`config.mk`:
```
export PLATFORM = asap7
export DESIGN_NAME = data_mem_access
export DESIGN_NICKNAME = d
export VERILOG_FILES = /design/src/rtl/data_mem_access_pkg.sv /design/src/rtl/data_mem_access_mem_align.sv /design/src/rtl/data_mem_access.sv
export SDC_FILE = /design/constraint.sdc
export NUM_CORES = 1
export LEC_CHECK = 0
export BUFFER_PORTS_ARGS = -buffer_cell BUFx2_ASAP7_75t_R
export CAP_MARGIN = 25
export CORE_MARGIN = 1
export CORE_UTILIZATION = 45
export CORNER = TC
export CTS_CLUSTER_SIZE = 30
export DETAILED_ROUTE_END_ITERATION = 8
export PLACE_DENSITY = 0.79
export RECOVER_POWER = 25
export SYNTH_ARGS = -nofsm -noshare
export SYNTH_HDL_FRONTEND = slang
export SYNTH_SLANG_ARGS = --single-unit
```
`constraint.sdc`:
```
# times in ps, capacitances in fF
create_clock -name clk -period 855 [get_ports clk]
set_clock_uncertainty 10 [all_clocks]
set_input_delay 85.5 -clock clk [delete_from_list [all_inputs] [get_ports clk]]
set_output_delay 85.5 -clock clk [all_outputs]
set_load 1 [all_outputs]
```
`src/rtl/data_mem_access_pkg.sv`:
```
// ---------------------------------------------------------------------------
// data_mem_access_pkg
// Shared definitions for the MEM-stage load/store unit:
//   - RV32I funct3 codes for loads and stores
//   - FSM state encoding
//   - is_legal(): decides whether a request may be issued to the bus
// ---------------------------------------------------------------------------
package data_mem_access_pkg;

    // funct3 codes (stores reuse the B/H/W encodings)
    localparam logic [2:0] F3_B  = 3'b000;
    localparam logic [2:0] F3_H  = 3'b001;
    localparam logic [2:0] F3_W  = 3'b010;
    localparam logic [2:0] F3_BU = 3'b100;
    localparam logic [2:0] F3_HU = 3'b101;

    typedef enum logic [1:0] {
        ST_IDLE   = 2'd0,
        ST_REQ    = 2'd1,
        ST_WAIT_R = 2'd2,
        ST_DONE   = 2'd3
    } state_e;

    // Unsigned variants exist only for loads. Halves need an even address
    // and words a 4-byte aligned address.
    function automatic logic is_legal(input logic       we,
                                      input logic [2:0] funct3,
                                      input logic [1:0] addr_lo);
        logic ok;
        ok = 1'b0;
        case (funct3)
            F3_B:    ok = 1'b1;
            F3_BU:   ok = !we;
            F3_H:    ok = !addr_lo[0];
            F3_HU:   ok = !we && !addr_lo[0];
            F3_W:    ok = (addr_lo == 2'b00);
            default: ok = 1'b0;
        endcase
        return ok;
    endfunction

endpackage

```
`src/rtl/data_mem_access_mem_align.sv`:
```
// ---------------------------------------------------------------------------
// mem_align
// Purely combinational byte-lane logic for the load/store unit.
//   we_i          : 1 = store, 0 = load
//   funct3_i      : RV32I access size / signedness
//   addr_lo_i     : byte offset within the word
//   wdata_i       : unshifted store data (rs2)
//   rdata_i       : word returned by the bus
//   bus_wdata_o   : store data replicated onto the addressed lanes
//   bus_wstrb_o   : byte enables (all zero for loads)
//   load_data_o   : extracted and sign/zero-extended load result
// ---------------------------------------------------------------------------
module mem_align
    import data_mem_access_pkg::*;
(
    input  logic        we_i,
    input  logic [2:0]  funct3_i,
    input  logic [1:0]  addr_lo_i,
    input  logic [31:0] wdata_i,
    input  logic [31:0] rdata_i,
    output logic [31:0] bus_wdata_o,
    output logic [3:0]  bus_wstrb_o,
    output logic [31:0] load_data_o
);

    logic [7:0]  byteSel;
    logic [15:0] halfSel;

    // Store path: sub-word data is replicated across the word so the
    // addressed lanes carry it regardless of offset; strobes pick the lanes.
    always_comb begin
        bus_wdata_o = 32'h0;
        bus_wstrb_o = 4'b0000;
        if (we_i) begin
            case (funct3_i[1:0])
                2'b00: begin
                    bus_wdata_o = {4{wdata_i[7:0]}};
                    bus_wstrb_o = 4'b0001 << addr_lo_i;
                end
                2'b01: begin
                    bus_wdata_o = {2{wdata_i[15:0]}};
                    bus_wstrb_o = 4'b0011 << addr_lo_i;
                end
                default: begin
                    bus_wdata_o = wdata_i;
                    bus_wstrb_o = 4'b1111;
                end
            endcase
        end
    end

    // Load path: select the addressed byte/half, then extend.
    always_comb begin
        byteSel = rdata_i[7:0];
        case (addr_lo_i)
            2'd1:    byteSel = rdata_i[15:8];
            2'd2:    byteSel = rdata_i[23:16];
            2'd3:    byteSel = rdata_i[31:24];
            default: byteSel = rdata_i[7:0];
        endcase
        halfSel = addr_lo_i[1] ? rdata_i[31:16] : rdata_i[15:0];

        load_data_o = rdata_i;
        case (funct3_i)
            F3_B:    load_data_o = {{24{byteSel[7]}}, byteSel};
            F3_BU:   load_data_o = {24'h0, byteSel};
            F3_H:    load_data_o = {{16{halfSel[15]}}, halfSel};
            F3_HU:   load_data_o = {16'h0, halfSel};
            default: load_data_o = rdata_i;
        endcase
    end

endmodule

```
`src/rtl/data_mem_access.sv`:
```
// ---------------------------------------------------------------------------
// data_mem_access
// Multi-cycle MEM-stage load/store unit. Takes one load/store from EX,
// issues it on a word-wide valid/grant bus, and returns the aligned,
// extended load word to writeback. Holds the pipeline until the access
// completes or the timeout aborts it.
//   clk, rst_n          : clock, asynchronous active-low reset
//   core_valid/we/funct3/addr/wdata : request from EX
//   core_stall          : hold the pipeline
//   core_done           : one-cycle completion pulse
//   mem2reg_data        : load result, valid with core_done, held otherwise
//   access_err          : misaligned/illegal request (IDLE only, combinational)
//   bus_err             : timeout abort, valid with core_done
//   bus_req/we/addr/wdata/wstrb : bus request side
//   bus_gnt, bus_rvalid, bus_rdata : bus response side
// ---------------------------------------------------------------------------
module data_mem_access
    import data_mem_access_pkg::*;
#(
    parameter int TIMEOUT = 256
) (
    input  logic        clk,
    input  logic        rst_n,
    input  logic        core_valid,
    input  logic        core_we,
    input  logic [2:0]  core_funct3,
    input  logic [31:0] core_addr,
    input  logic [31:0] core_wdata,
    output logic        core_stall,
    output logic        core_done,
    output logic [31:0] mem2reg_data,
    output logic        access_err,
    output logic        bus_err,
    output logic        bus_req,
    output logic        bus_we,
    output logic [31:0] bus_addr,
    output logic [31:0] bus_wdata,
    output logic [3:0]  bus_wstrb,
    input  logic        bus_gnt,
    input  logic        bus_rvalid,
    input  logic [31:0] bus_rdata
);

    localparam int CW = (TIMEOUT > 2) ? $clog2(TIMEOUT) : 1;
    localparam logic [CW-1:0] CNT_LAST = CW'(TIMEOUT - 1);

    state_e       state_q, state_d;
    logic         we_q;
    logic [2:0]   funct3_q;
    logic [31:0]  addr_q;
    logic [31:0]  wdata_q;
    logic [CW-1:0] cnt_q, cnt_d;
    logic [31:0]  result_q, result_d;
    logic         err_q, err_d;

    logic         legal;
    logic         accept;
    logic         timeout;
    logic [31:0]  alignWdata;
    logic [3:0]   alignWstrb;
    logic [31:0]  alignLoad;

    assign legal   = is_legal(core_we, core_funct3, core_addr[1:0]);
    assign accept  = (state_q == ST_IDLE) && core_valid && legal;
    assign timeout = (cnt_q == CNT_LAST);

    mem_align u_align (
        .we_i        (we_q),
        .funct3_i    (funct3_q),
        .addr_lo_i   (addr_q[1:0]),
        .wdata_i     (wdata_q),
        .rdata_i     (bus_rdata),
        .bus_wdata_o (alignWdata),
        .bus_wstrb_o (alignWstrb),
        .load_data_o (alignLoad)
    );

    // Next-state logic. A completing handshake wins over the timeout in the
    // same cycle; a load granted on the last allowed cycle is aborted since
    // its data could only arrive after the budget expired.
    always_comb begin
        state_d  = state_q;
        cnt_d    = cnt_q;
        result_d = result_q;
        err_d    = err_q;
        case (state_q)
            ST_IDLE: begin
                if (accept) begin
                    state_d = ST_REQ;
                    cnt_d   = '0;
                end
            end
            ST_REQ: begin
                cnt_d = cnt_q + 1'b1;
                if (bus_gnt && we_q) begin
                    state_d = ST_DONE;
                    err_d   = 1'b0;
                end else if (timeout) begin
                    state_d  = ST_DONE;
                    err_d    = 1'b1;
                    result_d = 32'h0;
                end else if (bus_gnt) begin
                    state_d = ST_WAIT_R;
                end
            end
            ST_WAIT_R: begin
                cnt_d = cnt_q + 1'b1;
                if (bus_rvalid) begin
                    state_d  = ST_DONE;
                    err_d    = 1'b0;
                    result_d = alignLoad;
                end else if (timeout) begin
                    state_d  = ST_DONE;
                    err_d    = 1'b1;
                    result_d = 32'h0;
                end
            end
            ST_DONE: begin
                state_d = ST_IDLE;
            end
            default: begin
                state_d = ST_IDLE;
            end
        endcase
    end

    // State, counter and result registers.
    always_ff @(posedge clk or negedge rst_n) begin
        if (!rst_n) begin
            state_q  <= ST_IDLE;
            cnt_q    <= '0;
            result_q <= 32'h0;
            err_q    <= 1'b0;
        end else begin
            state_q  <= state_d;
            cnt_q    <= cnt_d;
            result_q <= result_d;
            err_q    <= err_d;
        end
    end

    // The request is captured once on acceptance so the bus sees a stable
    // address/data for the whole REQ phase, independent of EX.
    always_ff @(posedge clk or negedge rst_n) begin
        if (!rst_n) begin
            we_q     <= 1'b0;
            funct3_q <= 3'b000;
            addr_q   <= 32'h0;
            wdata_q  <= 32'h0;
        end else if (accept) begin
            we_q     <= core_we;
            funct3_q <= core_funct3;
            addr_q   <= core_addr;
            wdata_q  <= core_wdata;
        end
    end

    // Bus outputs are decoded from state so reset removes the request at once.
    always_comb begin
        core_stall   = accept || (state_q == ST_REQ) || (state_q == ST_WAIT_R);
        core_done    = (state_q == ST_DONE);
        mem2reg_data = result_q;
        access_err   = (state_q == ST_IDLE) && core_valid && !legal;
        bus_err      = (state_q == ST_DONE) && err_q;
        bus_req      = (state_q == ST_REQ);
        bus_we       = 1'b0;
        bus_addr     = 32'h0;
        bus_wdata    = 32'h0;
        bus_wstrb    = 4'b0000;
        if (state_q == ST_REQ) begin
            bus_we    = we_q;
            bus_addr  = {addr_q[31:2], 2'b00};
            bus_wdata = alignWdata;
            bus_wstrb = alignWstrb;
        end
    end

endmodule

```
* After elaboration in Yosys (flattened, before gate mapping)
Cells that the tools add are included.
** Storage, ports and cells
- Register bits :: 111
- Output and inout bits :: 106
- Logic and storage cells :: 81
** Cells by class
- Add/subtract/negate cells :: 1
- Eq/ne operators :: 19
- Shifts and indexed selects :: 2
- Muxes and demuxes :: 29
- Reduce and logical (&&, ||, !) cells :: 22
** Operator list (count)
- two-way mux 32 bit :: 6
- case mux 32 bit (2 select lines) :: 2
- case mux 32 bit (4 select lines) :: 1
- case mux 8 bit (3 select lines) :: 1
- two-way mux 16 bit :: 1
- case mux 8 bit (2 select lines) :: 1
- equality test 3 bit (second input constant) :: 4
- two-way mux 2 bit :: 6
- adder 8 x 1 -> 8 bit (second input constant) :: 1
- equality test 2 bit (second input constant) :: 4
- equality test 8 bit (second input constant) :: 1
- two-way mux 4 bit :: 2
- two-way mux 8 bit :: 1
- case mux 2 bit (4 select lines) :: 1
- case mux 4 bit (2 select lines) :: 1
- equality test 2 x 1 -> 1 bit (second input constant) :: 3
- equality test 3 x 1 -> 1 bit (second input constant) :: 2
- logical AND 1 bit :: 6
- logical NOT 2 bit :: 3
- logical NOT 3 bit :: 2
- case mux 1 bit (5 select lines) :: 1
- two-way mux 1 bit :: 4
- inequality test 2 bit (second input constant) :: 2
- inequality test 4 x 1 -> 1 bit (second input constant) :: 1
- other kinds (11) :: 16

* Longest topological paths before layout
Gate-level depths: netlist (run 1).
- Depth after elaboration :: 6
- Gate-level depth with buffers :: 8
- Gate-level depth less buffers :: 6

* By module
Synthesis (run 1) repeated with hierarchy kept, for this count alone.
** Unflattened totals
- Cells, all modules :: 754
- Area total of the unflattened synthesis :: 100.602 µm²
** Modules (own cells, without submodules)
- data_mem_access :: times used 1, cells each 523, area each 76.224 µm²
- mem_align :: times used 1, cells each 231, area each 24.378 µm²

* Worst setup path after synthesis (run 1)
No wires, ideal clock.
- Path kind :: reg2out
- Start :: reg funct3_q[1]
- End :: out bus_wstrb[0]
- Arrival :: 251.9 ps
- Required time :: 759.5 ps
- Slack :: 507.6 ps
- Cell stages (with the launch flop) :: 8
- Cell sequence :: DFFASRHQNx1 > BUFx3 > INVx1 > BUFx2 > BUFx2 > BUFx2 > AO21x1 > AND2x2
** Between the ends
- Longest elaborated chain between the ends :: 4
- Elaborated cells between the ends (all ways) :: 5
- Classes of those cells :: eq/ne: 1; mux: 3; reduce/logical: 1
** Ends and longest elaborated chain
- from (decl) :: line data_mem_access.sv:49 : logic [2:0] funct3_q;
- from (signal assigned) :: line data_mem_access.sv:152 : funct3_q <= core_funct3;
- equality test 2 x 1 -> 1 bit or logical NOT 2 bit (tied branches) :: line data_mem_access_mem_align.sv:35 : case (funct3_i[1:0])
- case mux 4 bit (2 select lines) * :: line data_mem_access_mem_align.sv:35
- two-way mux 4 bit * :: line data_mem_access_mem_align.sv:34 : if (we_i) begin
- two-way mux 4 bit * :: line data_mem_access.sv:170 : if (state_q == ST_REQ) begin
- to (decl) :: line data_mem_access.sv:38 : output logic [3:0] bus_wstrb,
Every way passes the cells marked *; elsewhere a longest branch is shown, timed or not.

* Worst setup path after layout (run 1)
- Start :: reg state_q[1]
- End :: out bus_wdata[15]
** Between the ends
- Longest elaborated chain between the ends :: 2
** Ends and longest elaborated chain
- from (decl) :: line data_mem_access.sv:47 : state_e state_q, state_d;
- from (signal assigned) :: line data_mem_access.sv:135 : state_q <= state_d;
- equality test 2 x 1 -> 1 bit :: line data_mem_access.sv:170
- two-way mux 32 bit :: line data_mem_access.sv:170
- to (decl) :: line data_mem_access.sv:37 : output logic [31:0] bus_wdata,
Every way passes these cells.

==> impl_metrics.tcl, run 1 <==
set metrics [dict create \
    tritoncts "done" \
    drtIter0Drc 253 \
    worstHoldPathType "primary input to register" \
    die_height_um 16.4 \
    first_pass_iters 4 \
    totalPowerFinal_mw 0.829 \
    worst_slack_ps 280 \
    layout_min_cycle_time_ps 575 \
    vias_per_inst 7.03 \
    insertion_delay_ps 69 \
    power_density_nw_per_um2 7240 \
    post_synth_inst_count 687 \
    dpl_worst_slack_ps 365 \
    ir_worst_vdd_mv 1.94 \
    outcome "complete, no violations" \
    detail_route.drc_violations 0 \
    yosys_register_bits 111 \
    start_kind "register" \
    areaGrowthSynthToFinish_pct 23.0 \
    avgRoutedWirePerCell_um 2.18 \
    maxClockFrequency_mhz 1740 \
    htreeDepth 3 \
    initial_utilization 0.464 \
    totalWireLength_mm 2.35 \
    via_count 7574 \
    die_width_um 16.4 \
    yosysSeqAreaShare 0.452 \
    grt_pass1_vias 6688 \
    clkSlewWorstSetupHoldPaths_ps 34 \
    post_synth_num_cell_types 31 \
    holdBufCountCts 0 \
    groute.usage.overall 0.104 \
    gp_congestion 0.592 \
    final-max-slew-violation-count 0 \
    postCtsSetupRepairBufs 0 \
    cts-root-to-sink-buffers 2 \
    placement_rows 52 \
    dieArea_um2 269 \
    drive_gt1_frac 0.354 \
    io_pins 211 \
    setup_tns_ps 0 \
    fillCellCount 1099 \
    cts.sink_count 111 \
    crit_required_ps 760 \
    syn_avg_cell_area_um2 0.136 \
    antenna_fix_cells 0 \
    grt_pass1_wl_mm 3.52 \
    coreArea_um2 201 \
    antenna_violating_nets_post_route 0 \
    worst_setup_path_end_kind "output port" \
    worst-setup-path-type "register to output port" \
    post_cts_resized 0 \
    grt_setup_unrepaired "false" \
    report.final.setup_viol 0 \
    drv.max_cap_violation_count 0 \
    globalRoute.totalOverflow 0 \
    power.static_leakage_nw 78.7 \
    clock_buffer_count_from_cts 9 \
    total_of_buffers_placed_on_input_and_output_ports 208 \
    grt_max_degree 118 \
    timing.critical_path.fanout_max 27 \
    max_slew.worst_pin.slew_ps 286 \
    timing.slew.headroom 0.107 \
    hold_viol 0 \
    worst_ep_arrival_time_ps 479 \
    clk_root_buf "BUFx4_ASAP7_75t_R" \
    final.period_utilization 0.672 \
    synth_cell_area_um2 93.1 \
    fin_nets 1073 \
    synth-warning-count 1 \
    post-dp-hpwl_mm 1.75 \
]
-- report_power, final --
group / internal (mW) / total [mW] / switching (mW)
Sequential: 0.249 / 0.316 / 0.0665
Combinational: 0.215 / 0.425 / 0.210
Clock: 0.0350 / 0.0886 / 0.0536
-- flip-flops by register name (all words and copies together), names as in the netlist --
register	cells
funct3_q	3
err_q	1
mem2reg_data	32
state_q	2
cnt_q	8
we_q	1
wdata_q	32
addr_q	32
-- metal layers --
metal	global-route usage	wire length [µm]	part of all wire	vias to the layer above
M7	0	0	0	-
M6	0	0	0	0
M5	0.0336	103	0.044	0
M4	0.0616	392	0.17	107
M3	0.184	1030	0.44	604
M2	0.236	823	0.35	4072
M1	-	-	-	2791
-- through the flow --
step                area, µm²  hold WS, ps   util  std cells
floorplan                98.0         54.3      -        798
CTS                       115         17.8  0.570       1077
detailed placement        112         58.1  0.560       1061
global route              115         15.1  0.570       1077
finish                    115         19.2  0.570       1077
global placement          112         57.9  0.559       1060
-- cells in the mapped netlist --
library cell,n,area share
INVx1_ASAP7_75t_R,69,0.032
TIEHIx1_ASAP7_75t_R,1,0.00047
XNOR2x2_ASAP7_75t_R,1,0.0017
BUFx3_ASAP7_75t_R,1,0.00094
AO33x2_ASAP7_75t_R,1,0.0016
DFFASRHQNx1_ASAP7_75t_R,111,0.45
OR4x1_ASAP7_75t_R,4,0.0044
NAND2x1_ASAP7_75t_R,22,0.021
OR2x2_ASAP7_75t_R,15,0.014
NOR2x1_ASAP7_75t_R,82,0.077
BUFx12f_ASAP7_75t_R,1,0.0028
AOI221x1_ASAP7_75t_R,1,0.0022
AO22x1_ASAP7_75t_R,2,0.0028
AOI211x1_ASAP7_75t_R,9,0.017
AO21x1_ASAP7_75t_R,112,0.11
XOR2x2_ASAP7_75t_R,1,0.0017
AO221x1_ASAP7_75t_R,19,0.030
OAI21x1_ASAP7_75t_R,5,0.0063
TIELOx1_ASAP7_75t_R,1,0.00047
BUFx2_ASAP7_75t_R,50,0.039
OA211x2_ASAP7_75t_R,32,0.040
AO32x1_ASAP7_75t_R,22,0.028
OA21x2_ASAP7_75t_R,4,0.0044
INVx2_ASAP7_75t_R,2,0.0013
OR3x1_ASAP7_75t_R,35,0.033
AND2x4_ASAP7_75t_R,1,0.0016
AND4x1_ASAP7_75t_R,1,0.0011
AOI21x1_ASAP7_75t_R,2,0.0025
AND3x1_ASAP7_75t_R,21,0.020
BUFx6f_ASAP7_75t_R,2,0.0031
AND2x2_ASAP7_75t_R,57,0.054
-- critical path, stage by stage (launching register included) --
cell,delay [ps]
DFFASRHQNx1_ASAP7_75t_R,100
INVx1_ASAP7_75t_R,44
OR3x1_ASAP7_75t_R,67
INVx1_ASAP7_75t_R,90
OA211x2_ASAP7_75t_R,78
BUFx2_ASAP7_75t_R,22
-- logic make-up (layout without fill, tap and decap cells) --
kind of cell | after synthesis | in the layout | share of synthesized area
other cells | 2 | 113 | 0.000939
flops | 111 | 111 | 0.452
simple gates | 238 | 238 | 0.225
xor+xnor | 2 | 2 | 0.00344
buf+inv | 125 | 300 | 0.0797
compound gates | 209 | 209 | 0.239
-- cell type report --
class | count | area [µm²] | share of cell area
multi-input cells | 449 | 43.6 | 0.380
flip-flops and latches | 111 | 42.1 | 0.367
repair buffers | 213 | 15.7 | 0.137
tie cells | 113 | 4.94 | 0.0431
inverters | 71 | 3.15 | 0.0275
well taps | 104 | 3.03 | 0.0265
clock buffers | 12 | 1.47 | 0.0129
clock inverters | 4 | 0.642 | 0.00560
-- cell usage in the layout (no fill, tap or decap), types with 3 or more instances in the layout --
cell type,count
NAND2x1_ASAP7_75t_R,22
AND3x1_ASAP7_75t_R,21
OA211x2_ASAP7_75t_R,32
TIEHIx1_ASAP7_75t_R,111
OR3x1_ASAP7_75t_R,35
AOI211x1_ASAP7_75t_R,9
AND2x2_ASAP7_75t_R,57
AO21x1_ASAP7_75t_R,112
BUFx4_ASAP7_75t_R,9
INVx1_ASAP7_75t_R,68
OA21x2_ASAP7_75t_R,4
NOR2x1_ASAP7_75t_R,82
OAI21x1_ASAP7_75t_R,5
BUFx2_ASAP7_75t_R,209
OR2x2_ASAP7_75t_R,15
INVx2_ASAP7_75t_R,3
AO221x1_ASAP7_75t_R,19
AO32x1_ASAP7_75t_R,22
DFFASRHQNx1_ASAP7_75t_R,111
OR4x1_ASAP7_75t_R,4
-- final timing paths --
path                                               from                      endpoint  slack (ps)  depth (start not counted)
setup / recovery                 state_q[1]$_DFFE_PN0P_                 bus_wdata[15]         280                          5
hold / removal                            core_addr[14]        addr_q[14]$_DFFE_PN0P_          19                          2
setup reg to reg                 state_q[1]$_DFFE_PN0P_  mem2reg_data[15]$_DFFE_PN0P_         390                          5
hold reg to reg            mem2reg_data[23]$_DFFE_PN0P_  mem2reg_data[23]$_DFFE_PN0P_          56                          2
max in group asynchronous                         rst_n       wdata_q[14]$_DFFE_PN0P_         598                          2
min in group asynchronous                         rst_n  mem2reg_data[23]$_DFFE_PN0P_          33                          1
No activity file was read; power rests on OpenSTA's default activity.
==> inputs of run 2 (changes only) <==
--- a/config.mk
+++ b/config.mk
@@ -12,7 +12,7 @@
 export CORNER = TC
 export CTS_CLUSTER_SIZE = 30
 export DETAILED_ROUTE_END_ITERATION = 8
-export PLACE_DENSITY = 0.79
+export PLACE_DENSITY = 0.82
 export RECOVER_POWER = 25
 export SYNTH_ARGS = -nofsm -noshare
 export SYNTH_HDL_FRONTEND = slang
==> constraint.sdc (replaced) <==
# times in ps, capacitances in fF
create_clock -name clk -period 510 [get_ports clk]
set_clock_uncertainty 10 [all_clocks]
set_input_delay 51 -clock clk [delete_from_list [all_inputs] [get_ports clk]]
set_output_delay 51 -clock clk [all_outputs]
set_load 1 [all_outputs]
==> run 2 against run 1 <==
Effect of this change: first-iteration DRC count increased by 9.1%; die area did not move; global-route usage grew 0.26 points; clock power is 65% higher; core utilization increased by 2.6 points; hold slack worse by 15 ps; non-clock buffer count increased by 69; sequential power rose by 67%; setup slack lost 250 ps; largest power group unchanged; highest routed layer unchanged.
==> impl_metrics.tcl, run 2 (synthesis results as in run 1) <==
set metrics [dict create \
    worst_setup_path_end_kind "output port" \
    layout_min_cycle_time_ps 478 \
    globalRoute.totalOverflow 0 \
    power_density_nw_per_um2 11700 \
    first_pass_iters 4 \
    io_pins 211 \
    die_width_um 16.4 \
    grt_setup_unrepaired "false" \
    coreArea_um2 201 \
    worstHoldPathType "primary input to register" \
    outcome "complete, no violations" \
    timing.slew.headroom 0.349 \
    power.static_leakage_nw 83.4 \
    via_count 7813 \
    multiInputGateArea_um2 43.6 \
    final-max-slew-violation-count 0 \
    placement_rows 52 \
    initial_utilization 0.464 \
    dp.cells 1066 \
    clkSlewWorstSetupHoldPaths_ps 33 \
    groute.usage.overall 0.106 \
    ff_latch_area_um2 42.1 \
    antenna_fix_cells 0 \
    grt_pass1_wl_mm 3.66 \
    utilization 0.596 \
    dieArea_um2 269 \
    vias_per_inst 6.82 \
    die_height_um 16.4 \
    detail_route.drc_violations 0 \
    start_kind "register" \
    htreeDepth 3 \
    totalWireLength_mm 2.40 \
    grt_max_degree 116 \
    gp_congestion 0.598 \
    fillCellCount 1056 \
    fin_worst_hold_slack_ps 4.12 \
    grt_pass1_vias 7180 \
    crit_required_ps 449 \
    fin_nets 1142 \
    post-dp-hpwl_mm 1.74 \
    max_slew.worst_pin.slew_ps 208 \
    drtIter0Drc 276 \
    areaGrowthSynthToFinish_pct 28.6 \
    hold_viol 0 \
    total_of_buffers_placed_on_input_and_output_ports 208 \
    antenna_violating_nets_post_route 0 \
    worst_ep_arrival_time_ps 417 \
    report.final.setup_viol 0 \
    maxClockFrequency_mhz 2090 \
    drv.max_cap_violation_count 0 \
    ir_worst_vdd_mv 3.96 \
    insertion_delay_ps 70 \
    worst-setup-path-type "register to output port" \
    final.period_utilization 0.938 \
    final_cell_mix "BUFx2_ASAP7_75t_R (274), AO21x1_ASAP7_75t_R (112), DFFASRHQNx1_ASAP7_75t_R (111), TIEHIx1_ASAP7_75t_R (111), NOR2x1_ASAP7_75t_R (82)" \
    tritoncts "done" \
    drive_gt1_frac 0.397 \
    cts.sink_count 111 \
    clk_root_buf "BUFx4_ASAP7_75t_R" \
    final_cells 1146 \
    avgRoutedWirePerCell_um 2.10 \
    setup_tns_ps 0 \
    timing.critical_path.fanout_max 27 \
    clock_buffer_count_from_cts 9 \
    cts-root-to-sink-buffers 2 \
    leading_cell_type_in_the_layout_fill_and_taps_excluded "BUFx2_ASAP7_75t_R" \
    totalPowerFinal_mw 1.40 \
]
-- run 2: cell count changes in the layout (fill, tap and decap cells not counted), sizes merged --
cell	previous run	this run
BUF	225	294
INV	74	73
CKINVDC	1	2
-- run 2: routing by layer --
metal / GRT usage / part of all wire / wire length (µm) / vias to the layer above
M1: - / - / - / 2929
M2: 0.239 / 0.34 / 809 / 4113
M3: 0.199 / 0.46 / 1110 / 673
M4: 0.0559 / 0.16 / 380 / 98
M5: 0.0314 / 0.043 / 104 / 0
M6: 0 / 0 / 0 / 0
M7: 0 / 0 / 0 / -
-- run 2: area by class of cell --
cell class / instances / area share
Clock buffer: 12 / 0.0117
Inverter: 71 / 0.0265
Tap cell: 104 / 0.0253
Timing Repair Buffer: 282 / 0.173
Sequential cell: 111 / 0.351
Clock inverter: 4 / 0.00682
Multi-Input combinational cell: 449 / 0.364
Tie cell: 113 / 0.0413
-- run 2: worst paths after layout --
check	from	end	slack [ps]	cells past startpoint
max in group asynchronous	rst_n	wdata_q[24]$_DFFE_PN0P_	394	3
min reg2reg	mem2reg_data[25]$_DFFE_PN0P_	mem2reg_data[25]$_DFFE_PN0P_	56	2
max reg2reg	state_q[0]$_DFFE_PN0P_	wdata_q[5]$_DFFE_PN0P_	130	5
max	state_q[1]$_DFFE_PN0P_	bus_wdata[9]	32	5
min in group asynchronous	rst_n	mem2reg_data[23]$_DFFE_PN0P_	28	3
min	core_addr[2]	addr_q[2]$_DFFE_PN0P_	4	3
-- run 2: worst max-delay path, cell delays in order, from the launching register on --
cell	delay (ps)
DFFASRHQNx1_ASAP7_75t_R	99
INVx1_ASAP7_75t_R	42
OR3x1_ASAP7_75t_R	70
INVx3_ASAP7_75t_R	51
OA211x2_ASAP7_75t_R	59
BUFx2_ASAP7_75t_R	21
-- run 2: power breakdown --
| part | switching [mW] | internal, mW |
|---|---|---|
| combinational | 0.359 | 0.368 |
| sequential | 0.109 | 0.418 |
| clock | 0.0908 | 0.0555 |
| total | 0.559 | 0.841 |
-- run 2: repair_timing --
action,in CTS,in global routing
hold endpoints to repair,47,41
pin swaps,0,0
resized for setup,1,1
hold buffers,47,16
setup buffers,0,0
setup endpoints to repair,16,6
-- run 2: metrics by stage --
stage	cell area [µm²]	setup WS, ps
after floorplan	98.0	197
after global placement	113	66.2
after detailed placement	113	57.2
after CTS	119	18.3
after global routing	120	13.1
final	120	31.6
==> inputs of run 3 (changes only) <==
--- a/config.mk
+++ b/config.mk
@@ -5,6 +5,7 @@
 export SDC_FILE = /design/constraint.sdc
 export NUM_CORES = 1
 export LEC_CHECK = 0
+export ABC_AREA = 1
 export BUFFER_PORTS_ARGS = -buffer_cell BUFx2_ASAP7_75t_R
 export CAP_MARGIN = 25
 export CORE_MARGIN = 1
==> run 3 against run 2 <==
Effect of this change: the flow now finishes with violations (slew limit); sequential share of layout area fell by 1.9 points; core utilization rose by 1.5 points; setup slack improved by 0.77 ps; synthesized cell count rose by 1.0%; combinational power rose by 5.8%; cell area rose by 5.7%; hold slack improved by 0.12 ps; global-route usage fell by 0.39 points; non-clock buffer count rose by 52; critical endpoint is now bus_wdata[24].
==> impl_metrics.tcl, run 3 <==
set metrics [dict create \
    synth_flop_cell "DFFASRHQNx1_ASAP7_75t_R" \
    reg2reg_to "mem2reg_data[29]$_DFFE_PN0P_" \
    synth-warning-count 1 \
    grt_max_degree 82 \
    antenna_fix_cells 0 \
    switching_share 0.438 \
    outcome "finished, violations left" \
    avgRoutedWirePerCell_um 2.01 \
    drive_gt1_frac 0.400 \
    worst_ep_arrival_time_ps 417 \
    insertion_delay_ps 69 \
    path_buf_inv 4 \
    seq_power_share 0.370 \
    dieArea_um2 274 \
    gr-max-usage-layer "M2" \
    critical_path.max_stage_delay_ps 92 \
    synth_area_leader_cell "DFFASRHQNx1_ASAP7_75t_R" \
    synth.top_cell.area_share 0.442 \
    power_density_nw_per_um2 11400 \
    ir_worst_vdd_mv 4.04 \
    worstHoldPathType "primary input to register" \
    initial_utilization 0.459 \
    regToRegSetupSlack_ps 141 \
    ff_latch_area_um2 42.1 \
    setup.worst_path.end "bus_wdata[24]" \
    post_cts_resized 0 \
    placement_rows 53 \
    async_reset_ff_frac 1.00 \
    first_pass_iters 4 \
    cts.sink_count 111 \
    grt_setup_unrepaired "false" \
    post-dp-hpwl_mm 1.70 \
    cts-root-to-sink-buffers 2 \
    areaGrowthSynthToFinish_pct 33.0 \
    p_clk_frac 0.097 \
    final.period_utilization 0.937 \
    grt.m4_usage 0.0449 \
    io_pins 211 \
    startpoint "funct3_q[1]$_DFFE_PN0P_" \
    clock_buffer_count_from_cts 9 \
    fin_nets 1211 \
    yosys-top-cells-count "NOR2x1_ASAP7_75t_R (150), DFFASRHQNx1_ASAP7_75t_R (111), AO21x1_ASAP7_75t_R (92)" \
    clk_root_buf "BUFx4_ASAP7_75t_R" \
    power.static_leakage_nw 86.8 \
    yosysSeqAreaShare 0.442 \
    totalWireLength_mm 2.45 \
    p_int_mw 0.811 \
    critical_path.reg2reg.startpoint "funct3_q[0]$_DFFE_PN0P_" \
    fin_worst_hold_slack_ps 4.24 \
    maxClockFrequency_mhz 2090 \
    synthMostInstantiatedCell "NOR2x1_ASAP7_75t_R" \
    syn_avg_cell_area_um2 0.137 \
    worst_path_dominant_cell_family "buffers and inverters" \
    via_count 7900 \
    timing.slew.headroom -0.0290 \
    reg2reg_depth 7 \
    final-max-slew-violation-count 34 \
    grt_pass1_vias 7208 \
    start_kind "register" \
    die_width_um 16.5 \
    post_synth_num_cell_types 32 \
    switching_power_mw 0.632 \
    post_synth_inst_count 694 \
    combPwrFrac 0.533 \
    global_route.usage.m2 0.227 \
    vias_per_inst 6.49 \
    htreeDepth 3 \
    multiInputGateArea_um2 46.2 \
    grt.m3_usage 0.199 \
    clkSlewWorstSetupHoldPaths_ps 35 \
    drtIter0Drc 233 \
    yosys-top-cells-area "DFFASRHQNx1_ASAP7_75t_R (44%), NOR2x1_ASAP7_75t_R (14%), AO21x1_ASAP7_75t_R (8.5%)" \
    max_slew.worst_pin.slew_ps 329 \
    final_cell_mix "BUFx2_ASAP7_75t_R (324), NOR2x1_ASAP7_75t_R (150), DFFASRHQNx1_ASAP7_75t_R (111), TIEHIx1_ASAP7_75t_R (111), AO21x1_ASAP7_75t_R (92)" \
    leading_cell_type_in_the_layout_fill_and_taps_excluded "BUFx2_ASAP7_75t_R" \
    globalRoute.totalOverflow 0 \
    yosys_register_bits 111 \
    drv.max_cap_violation_count 0 \
    grt_pass1_wl_mm 3.68 \
    report.final.setup_viol 0 \
    worst_setup_path_end_kind "output port" \
    setup_tns_ps 0 \
    synth_cell_area_um2 95.1 \
    worstSetupPathDepth 7 \
    worst-setup-path-type "register to output port" \
    crit_path_cell_trace "BUFx3 -> INVx1 -> NOR2x1 -> INVx1 -> OAI22x1 -> OA21x2 -> BUFx2" \
    total_of_buffers_placed_on_input_and_output_ports 208 \
    critical-path-slowest-cell "INVx1_ASAP7_75t_R" \
    detail_route.drc_violations 0 \
    crit_required_ps 449 \
    tritoncts "done" \
    antenna_violating_nets_post_route 0 \
    groute.usage.overall 0.102 \
    failed_checks "slew limit" \
    timing.critical_path.mode_cell "INVx1_ASAP7_75t_R" \
    layout_min_cycle_time_ps 478 \
    die_height_um 16.5 \
    gp_congestion 0.601 \
    hold_viol 0 \
    timing.critical_path.fanout_max 16 \
    coreArea_um2 207 \
    fillCellCount 1032 \
]
==> run 3: cell count changes after synthesis, moves of 15 or more <==
cell	before	now
AND2x2_ASAP7_75t_R	57	36
AO21x1_ASAP7_75t_R	112	92
AO221x1_ASAP7_75t_R	19	0
AO32x1_ASAP7_75t_R	22	0
NAND2x1_ASAP7_75t_R	22	41
NOR2x1_ASAP7_75t_R	82	150
OA211x2_ASAP7_75t_R	32	2
OA21x2_ASAP7_75t_R	4	26
OAI21x1_ASAP7_75t_R	5	57
OR2x2_ASAP7_75t_R	15	0
OR3x1_ASAP7_75t_R	35	2
==> run 3: worst min-delay path by stage <==
stage / startpoint / to / slack [ps] / depth (start not counted)
finish: core_wdata[22] / wdata_q[22]$_DFFE_PN0P_ / 4 / 3
global route: core_addr[27] / addr_q[27]$_DFFE_PN0P_ / 0.2 / 3
CTS: core_addr[9] / addr_q[9]$_DFFE_PN0P_ / 0.2 / 3
detailed placement: mem2reg_data[2]$_DFFE_PN0P_ / mem2reg_data[2]$_DFFE_PN0P_ / 47 / 1
global placement: mem2reg_data[2]$_DFFE_PN0P_ / mem2reg_data[2]$_DFFE_PN0P_ / 46 / 1
floorplan: rst_n / addr_q[0]$_DFFE_PN0P_ / 20 / 0
==> run 3: layer usage <==
metal | vias up | wire, µm
M7 | - | 0
M6 | 0 | 0
M5 | 2 | 102
M4 | 108 | 323
M3 | 638 | 1200
M2 | 4218 | 824
M1 | 2934 | -
==> run 3: final cells by class <==
type                            instances  area share
Sequential cell                       111       0.333
Timing Repair Buffer                  334       0.194
Inverter                               68      0.0243
Tap cell                              106      0.0244
Clock buffer                            9     0.00726
Tie cell                              113      0.0391
Clock inverter                          7      0.0127
Multi-Input combinational cell        469       0.365
==> run 3: logic make-up after synthesis <==
| logic type | synth area share |
|---|---|
| flops | 0.442 |
| compound gates | 0.230 |
| xor+xnor | 0.00337 |
| other cells | 0.000920 |
| simple gates | 0.253 |
| buf+inv | 0.0710 |
==> run 3: power groups by stage <==
stage | Clock (mW) | Sequential, mW | Combinational, mW
2_1_floorplan | 0 | 0.525 | 0.609
3_3_place_gp | 0 | 0.538 | 0.735
3_5_place_dp | 0 | 0.540 | 0.748
4_1_cts | 0.141 | 0.532 | 0.759
5_1_grt | 0.148 | 0.541 | 0.806
6_report | 0.139 | 0.535 | 0.769
==> run 3: worst reg2reg max path, stage by stage, from the launching register on <==
cell and delay, ps:
DFFASRHQNx1_ASAP7_75t_R 86, NAND2x1_ASAP7_75t_R 82, NOR2x1_ASAP7_75t_R 45, AOI22x1_ASAP7_75t_R 34
AOI21x1_ASAP7_75t_R 38, BUFx6f_ASAP7_75t_R 36, OAI21x1_ASAP7_75t_R 24, NAND2x2_ASAP7_75t_R 11
==> run 3: repair_timing <==
item / 4_1_cts / 5_1_grt
setup buffers: 0 / 0
hold buffers: 75 / 40
hold endpoints to repair: 73 / 40
endpoints found under the setup margin: 0 / 0
==> run 3: stage by stage <==
step           std cells  instance area, µm²  utilization  power (mW)  worst slack, ps
4_1_cts             1177                 124        0.597        1.43             33.9
3_5_place_dp        1086                 116        0.559        1.29              117
5_1_grt             1217                 127        0.611        1.50             12.8
3_3_place_gp        1085                 116        0.558        1.27              122
6_report            1217                 127        0.611        1.44             32.4
2_1_floorplan        805                 100            -        1.13              206
